$ cat config.mk
export PLATFORM = ihp-sg13g2
export DESIGN_NAME = sd_framer
export DESIGN_NICKNAME = d
export VERILOG_FILES = /design/src/rtl/sd_framer_pkg.sv /design/src/rtl/sd_framer.sv
export SDC_FILE = /design/constraint.sdc
export NUM_CORES = 1
export LEC_CHECK = 0
export BUFFER_PORTS_ARGS = -buffer_cell sg13g2_buf_2
export CAP_MARGIN = 5
export CORE_ASPECT_RATIO = 1.4
export CORE_MARGIN = 25
export CORE_UTILIZATION = 30
export CTS_CLUSTER_SIZE = 7
export DETAILED_ROUTE_END_ITERATION = 6
export PLACE_DENSITY = 0.48
export SYNTH_ARGS = -nofsm -noshare
export SYNTH_HDL_FRONTEND = slang
export SYNTH_SLANG_ARGS = --single-unit
$ cat constraint.sdc
create_clock -name clk -period 1.3 [get_ports clk]
set_input_delay 0.26 -clock clk [delete_from_list [all_inputs] [get_ports clk]]
set_output_delay 0.26 -clock clk [all_outputs]
set_load 0.05 [all_outputs]
$ cat src/rtl/sd_framer_pkg.sv
// Shared definitions for the sd_framer block.
//
// Contents:
//   state_e      - framer state encoding (s_idle = 1'b0, s_xfer = 1'b1)
//   s_idle_enc   - raw encoding of s_idle
//   s_xfer_enc   - raw encoding of s_xfer
//   len_is_last  - helper: true when a remaining-word count marks the final word
package sd_framer_pkg;

  localparam logic s_idle_enc = 1'b0;
  localparam logic s_xfer_enc = 1'b1;

  typedef enum logic {
    s_idle = s_idle_enc,
    s_xfer = s_xfer_enc
  } state_e;

  // The remaining count holds "words left minus one", so zero marks the final word.
  function automatic logic len_is_last(input logic [31:0] remaining);
    return (remaining == 32'd0);
  endfunction

endpackage

$ cat src/rtl/sd_framer.sv
// Frame sequencer: accepts a frame-length command, then marks the first and last words of
// the frame as they pass from an external upstream data path to the downstream consumer.
// Back-to-back commands are loaded on the last beat, so consecutive frames have no bubble.
//
// Ports:
//   clk          - clock, all state updates on the rising edge
//   reset        - asynchronous active-low reset
//   ic_srdy      - frame command valid
//   ic_len       - frame length in words minus one
//   nic_drdy     - command accepted (combinational)
//   c_srdy       - upstream word valid
//   nc_drdy      - upstream word accepted (combinational)
//   np_srdy      - downstream word valid (combinational)
//   p_drdy       - downstream ready
//   np_fr_start  - current downstream word is the first of its frame
//   np_fr_end    - current downstream word is the last of its frame
//   frame_cnt    - count of completed frames, wraps silently
//   active       - high while a frame is in progress
module sd_framer
  import sd_framer_pkg::*;
#(
  parameter int unsigned len_sz = 8,
  parameter int unsigned cnt_sz = 16
) (
  input  logic              clk,
  input  logic              reset,
  input  logic              ic_srdy,
  input  logic [len_sz-1:0] ic_len,
  output logic              nic_drdy,
  input  logic              c_srdy,
  output logic              nc_drdy,
  output logic              np_srdy,
  input  logic              p_drdy,
  output logic              np_fr_start,
  output logic              np_fr_end,
  output logic [cnt_sz-1:0] frame_cnt,
  output logic              active
);

  state_e              state_q;
  logic [len_sz-1:0]   remaining_q;
  logic                first_q;
  logic [cnt_sz-1:0]   frame_cnt_q;

  logic                in_xfer;
  logic                on_last;
  logic                beat;
  logic                last_beat;

  assign in_xfer   = (state_q == s_xfer);
  assign on_last   = len_is_last(32'(remaining_q));
  assign beat      = in_xfer & c_srdy & p_drdy;
  assign last_beat = beat & on_last;

  // Handshake outputs are combinational so a new command can be taken on the last beat.
  always_comb begin
    nic_drdy = 1'b0;
    nc_drdy  = 1'b0;
    np_srdy  = 1'b0;
    case (state_q)
      s_idle: begin
        nic_drdy = 1'b1;
      end
      s_xfer: begin
        np_srdy  = c_srdy;
        nc_drdy  = p_drdy;
        nic_drdy = last_beat;
      end
      default: begin
        nic_drdy = 1'b0;
      end
    endcase
  end

  assign np_fr_start = np_srdy & first_q;
  assign np_fr_end   = np_srdy & on_last;
  assign frame_cnt   = frame_cnt_q;
  assign active      = in_xfer;

  always_ff @(posedge clk or negedge reset) begin
    if (!reset) begin
      state_q     <= s_idle;
      remaining_q <= '0;
      first_q     <= 1'b0;
      frame_cnt_q <= '0;
    end else begin
      case (state_q)
        s_idle: begin
          if (ic_srdy) begin
            remaining_q <= ic_len;
            first_q     <= 1'b1;
            state_q     <= s_xfer;
          end
        end
        s_xfer: begin
          if (beat) begin
            if (on_last) begin
              frame_cnt_q <= frame_cnt_q + cnt_sz'(1);
              if (ic_srdy) begin
                // Zero-bubble chaining: next frame starts on the following cycle.
                remaining_q <= ic_len;
                first_q     <= 1'b1;
              end else begin
                first_q <= 1'b0;
                state_q <= s_idle;
              end
            end else begin
              remaining_q <= remaining_q - len_sz'(1);
              first_q     <= 1'b0;
            end
          end
        end
        default: begin
          state_q <= s_idle;
        end
      endcase
    end
  end

endmodule

==> reports/results.txt, run 1 <==
Syn Inst Count: 141
Global Route Metal4 Usage: 0%
Die Area: 20210 um2
Global-route wire length before repair: 8625 um
Startpoint Class: register
GR peak layer: Metal2
Initial core utilization: 31.03%
CTS Hold Buffers Added: 0
Final nets: 215
CP Capture Type: output pin
Routed vias/inst: 6.188
DRT Pass-1 Iters: 4
Metal3 Resource Use GR: 5.793%
Crit path DAT: 0.99 ns
RR Endpoint: frame_cnt[14]$_DFFE_PN0P_
Most common cell after layout, fill and taps aside: buf_2
CTS tree: done
Average size of a mapped cell: 17.89 um2
Mapped Area: 2522 um2
Die extent in x: 127.5 um
IO Pins: 35
Wire length per cell: 27.39 um
N_taps: 0
Hold Crit Class: in2reg
Worst hold path stage count: 3
Placer Congestion: 0.4954
Routed vias: 1250
Yosys top cell by area: dfrbpq_1
Min-Delay Endpoint: remaining_q[1]$_DFFE_PN0P_
GRT Util Overall: 3.856%
Max-fanout violation count: 0
PD cells: 568.9 nW/um2
GR Layer Usage Metal2: 10.03%
RR Startpoint: remaining_q[0]$_DFFE_PN0P_
Vias in the first global route: 1273
Yosys Warn Count: 1
Final ANT Viol Nets: 0
DRT Wirelength: 5533 um
CTS root buf: buf_4
Max Cap Viol: 0
Antenna violations before repair: 0
WP data required: 1.04 ns
Top cells by area, synth: dfrbpq_1 (51%), xnor2_1 (8.1%), nand3_1 (3.6%)
Initial DRC Count: 69
# fillers: 544
Worst R2R Setup Slack: 0.07 ns
Post-DP HPWL: 4329 um
FMAX: 800.6 MHz
RSZ-0062 raised after global routing: yes
H-tree levels: 2
Max Transition Viols Final: 0
Pwr Total: 1770 uW
Sequential fraction of the synthesis area: 50.51%
Most frequent cells in the layout: buf_2 (34), buf_1 (23), dfrbpq_1 (19)
Port-buffer cells: 34
Clock sink count: 26
CP max FO: 3
R2R cell count: 6
Area of the core: 8129 um2
Worst Hold Launch: ic_len[1]
Tmin final: 1.249 ns
Final worst setup slack: 0.05093 ns
Relative slew slack: 91.07%
Synth-to-layout area growth: 23.38%
#FFs+latches synth: 26
Finish-stage setup viols: 0
DP Worst Slack: 0.01786 ns
Final hold vios: 0
Max IR drop VDD: 2.753 mV
Largest net degree at the start of global routing: 9
Worst-Skew Late Latency: 0.20 ns
Remaining global-route overflow: 0
Status: completed
Setup Crit Path Kind: reg2out
Syn Nets: 154
Leak: 0.3245 uW
Distinct cell type count after synthesis: 28
Clk_skew: 0.002665 ns
Chip Height: 158.5 um
DRC: 0
# diodes: 0
Top-area cell type share of the netlist area: 50.51%
Share of layout cells above drive strength 1: 28.22%
Tcrit/Tclk final: 96.08%
Worst slew pin tran: 0.2239 ns
Worst-path clk slew: 0.05 ns
Clock Path Buffers: 2
CTS buffer count: 5
Std-Cell Rows: 28
==> flip-flops by register name (all words and copies together), names as in the netlist <==
register     cells
active           1
frame_cnt       16
remaining_q      8
first_q          1
==> cell usage after synthesis <==
cell type,number
nand4_1,5
and2_1,9
nand2_1,12
nor2b_1,2
buf_8,1
xor2_1,3
a21oi_1,6
dfrbpq_1,26
or2_2,1
inv_1,1
a221oi_1,3
nor3_2,1
nor4_1,5
mux2_1,1
o21ai_1,5
a22oi_1,2
nor4_2,1
and3_1,5
nand2b_1,6
nand3_1,10
buf_4,1
nor3_1,6
xnor2_1,14
a21o_1,4
or4_1,3
nor2_1,3
buf_1,3
and4_1,2
==> metrics by stage <==
step | TNS (ns) | area [um2] | util (%) | cells | hold WS [ns]
detailed placement | 0 | 2910 | 35.80 | 189 | 0.2807
global route | -0.06900 | 3112 | 38.28 | 202 | 0.2279
global placement | 0 | 2910 | 35.80 | 189 | 0.2690
CTS | -0.002388 | 3061 | 37.66 | 200 | 0.2265
floorplan | 0 | 2524 | - | 141 | 0.2907
finish | 0 | 3112 | 38.28 | 202 | 0.2408
==> what timing repair did <==
| action | in CTS | in global routing |
|---|---|---|
| pin swaps | 3 | 4 |
| setup buffers | 4 | 2 |
| endpoints found under the setup margin | 2 | 11 |
| gates resized for setup | 5 | 11 |
==> kinds of logic after synthesis <==
logic type	after synthesis	share of synthesized area (%)
flops	26	50.51
xor+xnor	17	9.784
simple gates	71	27.84
mux	1	0.7194
compound gates	20	8.558
buf+inv	6	2.590
==> worst max-delay path, stage by stage (launching register included) <==
cell and delay, ns:
dfrbpq_1 0.21, or4_1 0.24, nor3_2 0.13, nand2b_2 0.13
buf_8 0.09
==> where the power goes <==
group / total, uW / switching, uW / internal, uW
Sequential: 1220 / 55.9 / 1160
Combinational: 233 / 124 / 109
Clock: 320 / 172 / 147
Total: 1770 / 353 / 1420
==> cell type report <==
cell class	count	area, um2	share of cell area [%]
clock buffer	5	72.58	2.332
sequential	26	1286	41.34
clock inverter	2	10.89	0.3499
multi-input combinational	109	1223	39.30
inverter	1	5.443	0.1749
timing repair buffer	59	513.5	16.50
==> worst max-delay path by stage <==
stage,startpoint,to
floorplan,active$_DFF_PN0_,frame_cnt[15]$_DFFE_PN0P_
global placement,p_drdy,frame_cnt[10]$_DFFE_PN0P_
detailed placement,p_drdy,frame_cnt[10]$_DFFE_PN0P_
CTS,remaining_q[5]$_DFFE_PN0P_,nic_drdy
global route,remaining_q[6]$_DFFE_PN0P_,nic_drdy
finish,remaining_q[6]$_DFFE_PN0P_,nic_drdy
==> metal layers <==
| layer | part of all wire [%] | routed length, um | up-vias |
|---|---|---|---|
| Metal5 | 0 | 0 | - |
| Metal4 | 5.2 | 290 | 0 |
| Metal3 | 41 | 2284 | 52 |
| Metal2 | 53 | 2959 | 544 |
| Metal1 | - | - | 654 |
(Power assumes the default switching activity.)
==> inputs of run 2 (changes only) <==
PLACE_DENSITY = 0.49   (was 0.48)
==> run 2 against run 1 <==
Effect of this change: largest cell class unchanged; first-iteration DRC count down 26%; sequential share of layout area fell by 0.80 points; global-route usage decreased by 0.17 points; combinational power is 8.6% higher; largest power group unchanged; worst hold slack got worse by 0.0075 ns; core utilization grew 0.65 points; power hardly changed.
==> reports/results.txt, run 2 (same netlist as run 1, synthesis figures left out) <==
Status: completed
Crit-path max cell delay: 0.24 ns
CTS tree: done
Global-route wire length before repair: 8294 um
Max IR drop VDD: 9.161 mV
Leak: 0.3222 uW
RR Endpoint: frame_cnt[10]$_DFFE_PN0P_
Metal2 Routed Length: 3058 um
N_taps: 0
Final ANT Viol Nets: 0
CP Capture Type: register
Startpoint Class: register
CTS buffer count: 5
Clock sink count: 26
Cell class contributing the biggest share of worst-path delay: simple AND/OR/NAND/NOR gates
Vias in the first global route: 1206
PD cells: 559.9 nW/um2
Placer Congestion: 0.5145
Die Area: 20210 um2
Remaining global-route overflow: 0
WP buf/inv: 3
RR Startpoint: remaining_q[6]$_DFFE_PN0P_
Setup Crit Path Kind: reg2reg
Initial core utilization: 31.03%
Final TNS setup: 0 ns
Min-Delay Endpoint: remaining_q[3]$_DFFE_PN0P_
Clk_skew: 0.006204 ns
Worst R2R Setup Slack: 0.04 ns
Most common cell after layout, fill and taps aside: buf_2
Max Transition Viols Final: 0
Max Cap Viol: 0
Chip Height: 158.5 um
Worst slew pin tran: 0.2331 ns
DRT Pass-1 Iters: 4
Slowest cell on crit path: or4_1
CP max FO: 7
Wire length per cell: 26.01 um
Share of layout cells above drive strength 1: 26.07%
Antenna violations before repair: 0
DP Worst Slack: 0.02677 ns
IO Pins: 35
Final worst setup slack: 0.04460 ns
FMAX: 796.6 MHz
GRT Util Overall: 3.686%
Final nets: 224
Clock Path Buffers: 2
Hold Crit Class: in2reg
Relative slew slack: 90.70%
DRT Wirelength: 5488 um
Initial DRC Count: 51
WL Metal3: 2373 um
Worst hold path stage count: 3
Critical path cell sequence: or4_1 -> buf_2 -> nor4_2 -> buf_8 -> buf_1 -> nand4_1 -> xnor2_1
Crit path DAT: 1.33 ns
Finish-stage setup viols: 0
Synth-to-layout area growth: 25.47%
Post-DP HPWL: 4414 um
Most frequent cells in the layout: buf_2 (36), buf_1 (30), dfrbpq_1 (21)
Tmin final: 1.255 ns
Max reg flops: 16
Routed vias: 1250
Largest net degree at the start of global routing: 9
Worst Hold Launch: ic_len[3]
Die extent in x: 127.5 um
Routed vias/inst: 5.924
Worst-Skew Late Latency: 0.19 ns
DRC: 0
Max-fanout violation count: 0
Crit path launch: remaining_q[6]$_DFFE_PN0P_
Area of the core: 8129 um2
H-tree levels: 2
WL Metal4: 56 um
Tcrit/Tclk final: 96.57%
WP data required: 1.37 ns
Final hold vios: 0
CTS root buf: buf_4
# diodes: 0
Std-Cell Rows: 28
R2R cell count: 7
Worst-path clk slew: 0.05 ns
Port-buffer cells: 34
## run 2: worst reg2reg max path, delay by kind of cell (launching register included)
family / cells / stage delay [ns]
buffers and inverters: 3 / 0.30
xor gates and xnor gates: 1 / 0.12
and+or+nand+nor: 3 / 0.51
DFF: 1 / 0.21
## run 2: how the worst max path moves through the flow
stage | to | cells past startpoint
global placement | frame_cnt[6]$_DFFE_PN0P_ | 7
finish | frame_cnt[10]$_DFFE_PN0P_ | 7
CTS | frame_cnt[6]$_DFFE_PN0P_ | 7
floorplan | frame_cnt[15]$_DFFE_PN0P_ | 6
detailed placement | frame_cnt[6]$_DFFE_PN0P_ | 7
global route | np_fr_end | 4
## run 2: what timing repair did
action	4_1_cts	5_1_grt
hold buffers	0	0
setup buffers	2	11
setup endpoints to repair	1	10
pin swaps	3	4
resized for setup	3	9
## run 2: power by group
part	total, uW	switching [uW]	internal [uW]
sequential	1210	45.5	1160
clock	313	166	147
combinational	253	134	119
total	1770	345	1430
## run 2: stage by stage
stage               cells  power [uW]  hold slack [ns]  util (%)  area (um2)
finish                211        1772           0.2333     38.93        3164
global route          211        1849           0.2204     38.93        3164
CTS                   200        1743           0.2248     37.59        3055
detailed placement    191        1423           0.2719     36.18        2941
global placement      191        1418           0.2726     36.18        2941
floorplan             141        1341           0.2907         -        2524
## run 2: final cells by class
cell class | instances | area, um2
clock buffers | 5 | 72.58
multi-input cells | 109 | 1201
flip-flops and latches | 26 | 1283
fillers | 536 | 4964
inverters | 1 | 5.443
clock inverters | 2 | 10.89
repair buffers | 68 | 591.5
## run 2: per-layer routing
layer | track usage, % | part of all wire (%)
Metal2 | 9.473 | 56
Metal3 | 5.632 | 43
Metal4 | 0 | 1.0
Metal5 | 0 | 0
==> inputs of run 3 (changes only) <==
ABC_AREA = 1   (was not set)
PLACE_DENSITY = 0.5   (was 0.49)
==> run 3 against run 2 <==
Effect of this change: the run now ends with negative setup slack unresolved; wire length shrank 1.9%; combinational power grew 42%; critical path depth is the same; cell count grew 6.6%; non-clock buffer count grew 4; via count shrank 3.8%; synthesized area shrank 4.2%; worst hold slack gained 0.056 ns; largest power group unchanged; critical endpoint is now np_fr_end.
==> reports/results.txt, run 3 <==
Status: finished, violations left
Failing checks: negative setup slack
CTS root buf: buf_4
CP max FO: 3
Area of the multi-input gates: 1060 um2
Area after DPL: 2918 um2
Clock sink count: 26
RSZ-0062 raised after global routing: yes
Cell class contributing the biggest share of worst-path delay: simple AND/OR/NAND/NOR gates
Placer Congestion: 0.5022
Die Area: 19650 um2
Worst-path clk slew: 0.05 ns
Max reg flops: 16
#FFs+latches synth: 26
DRT Pass-1 Iters: 4
Metal2 Routed Length: 2961 um
Most frequent cells in the layout: buf_2 (36), buf_1 (34), inv_1 (19)
H-tree levels: 2
FMAX: 761.4 MHz
Relative slew slack: 90.79%
Share of layout cells above drive strength 1: 33.33%
Ys flop type: dfrbpq_1
Clock Path Buffers: 2
Vias in the first global route: 1326
Average size of a mapped cell: 16.43 um2
Routed vias: 1202
Yosys Warn Count: 1
Die extent in x: 125.8 um
Clock power frac: 17.4%
N_taps: 0
Top cells by area, synth: dfrbpq_1 (53%), xnor2_1 (7.2%), nand2_1 (5.7%)
WP data required: 1.04 ns
# diodes: 0
Remaining global-route overflow: 0
Yosys top cell by area: dfrbpq_1
Top-area cell type share of the netlist area: 52.74%
Final nets: 237
Mux contribution to synthesized area: 1.578%
Std-Cell Rows: 27
Post-synth top cells: dfrbpq_1 (26), inv_1 (19), nand2_1 (19), o21ai_1 (15), xnor2_1 (12)
# fillers: 510
CP Capture Type: output pin
Leak: 0.2925 uW
Final worst setup slack: -0.01346 ns
Compound-cell area share of the yosys netlist: 9.617%
Initial core utilization: 31.40%
Tmin final: 1.313 ns
Mapped Area: 2415 um2
Most frequent cell after synthesis: dfrbpq_1
Post-DP HPWL: 4263 um
Clk_skew: 0.009994 ns
CTS Hold Buffers Added: 0
Critical path cell sequence: nor2_2 -> nand4_1 -> nor3_2 -> nand2_2 -> buf_1 -> nor2_2 -> buf_8
Most used cell, CP: nor2_2
Switching Share: 21.22%
Finish-stage setup viols: 2
Setup Crit Path Kind: reg2out
P_int: 1515 uW
Synth-to-layout area growth: 32.08%
Largest net degree at the start of global routing: 9
Psw: 408.2 uW
Initial DRC Count: 39
Crit-path max cell delay: 0.20 ns
CTS tree: done
Final ANT Viol Nets: 0
Antenna violations before repair: 0
Final hold vios: 0
DRC: 0
Chip Height: 156.2 um
Syn Nets: 160
CTS buffer count: 5
Max-fanout violation count: 0
DRT Wirelength: 5384 um
Tcrit/Tclk final: 101.0%
Port-buffer cells: 34
WL Metal3: 2352 um
IO Pins: 35
Sequential share of power: 64.0%
XOR/XNOR Fraction of Synth Area: 10.22%
PD cells: 603.1 nW/um2
Pwr Total: 1924 uW
GRT Util Overall: 3.868%
Worst-Skew Late Latency: 0.20 ns
WP buf/inv: 2
Slowest cell on crit path: dfrbpq_2
Post-route cell area: 3190 um2
Sequential fraction of the synthesis area: 52.74%
Most common cell after layout, fill and taps aside: buf_2
Logic gate share of total power: 18.6%
Hold Crit Class: reg2reg
Wire length per cell: 23.93 um
Routed vias/inst: 5.342
Worst slew pin tran: 0.2309 ns
Crit path DAT: 1.05 ns
Distinct cell type count after synthesis: 25
Global-route wire length before repair: 8366 um
WL Metal4: 70 um
Startpoint Class: register
Final hold slack: 0.2894 ns
Syn Inst Count: 147
Max Cap Viol: 0
Max IR drop VDD: 5.225 mV
Largest family of logic cells by synthesized area: simple AND/OR/NAND/NOR gates
Register Area: 1288 um2
Simple-gate share of the synthesized area: 20.36%
Area of the core: 7691 um2
Max Transition Viols Final: 0
[run 3: final cells by class]
class / count / share of cell area [%]
clock buffer: 6 / 2.503
clock inverter: 2 / 0.3413
inverter: 20 / 3.584
multi-input combinational: 99 / 33.22
sequential: 26 / 40.39
timing repair buffer: 72 / 19.97
[run 3: routing by layer]
metal	GRT usage (%)	share of wire [%]
Metal2	9.703	55
Metal3	6.145	44
Metal4	0.04792	1.3
Metal5	0	0
[run 3: cells by family (layout without fill, tap and decap cells)]
family,Yosys count,count (layout)
buffers and inverters,22,100
AO/OA/AOI/OAI,24,24
multiplexers,2,2
XOR/XNOR,17,17
AND/OR/NAND/NOR,56,56
flip-flops,26,26
[run 3: path summary, 6_finish.rpt]
check / start / endpoint / slack [ns] / depth (start not counted)
worst max-delay path: remaining_q[1]$_DFFE_PN0P_ / np_fr_end / -0.01 / 7
worst min-delay path: frame_cnt[15]$_DFFE_PN0P_ / frame_cnt[15]$_DFFE_PN0P_ / 0.29 / 1
worst max register to register: remaining_q[1]$_DFFE_PN0P_ / frame_cnt[14]$_DFFE_PN0P_ / 0.01 / 8
worst min register to register: frame_cnt[15]$_DFFE_PN0P_ / frame_cnt[15]$_DFFE_PN0P_ / 0.29 / 1
max in group asynchronous: reset / frame_cnt[6]$_DFFE_PN0P_ / 0.69 / 2
min in group asynchronous: reset / remaining_q[0]$_DFFE_PN0P_ / 0.30 / 1
[run 3: power groups by stage]
stage	Sequential, uW	Combinational [uW]	Clock, uW
after floorplan	1240	226	0
after global placement	1230	332	0
after detailed placement	1240	343	0
after CTS	1230	356	350
after global routing	1230	397	383
final	1230	358	335
[run 3: worst reg2reg max path: stages, from the launching register on]
cell      delay (ns)
dfrbpq_2        0.20
nor2_2          0.07
nand4_1         0.13
nor3_2          0.12
buf_1           0.10
nand4_1         0.11
nor3_2          0.18
nand4_1         0.15
xnor2_1         0.12
[run 3: repair_timing]
| item | 4_1_cts | 5_1_grt |
|---|---|---|
| setup buffers | 14 | 6 |
| pin swaps | 7 | 7 |
| setup endpoints to repair | 6 | 25 |
| endpoints found under the hold margin | 0 | 0 |
| resized for setup | 13 | 5 |
[run 3: per-stage QoR]
stage / setup TNS [ns] / cells / worst slack (ns) / utilization (%)
3_5_place_dp: -0.005037 / 202 / -0.005037 / 37.93
3_3_place_gp: 0 / 202 / 0.02749 / 37.93
6_report: -0.02479 / 225 / -0.01346 / 41.47
4_1_cts: -0.2721 / 224 / -0.07061 / 41.21
2_1_floorplan: -0.01458 / 147 / -0.01458 / -
5_1_grt: -0.9780 / 225 / -0.1239 / 41.47
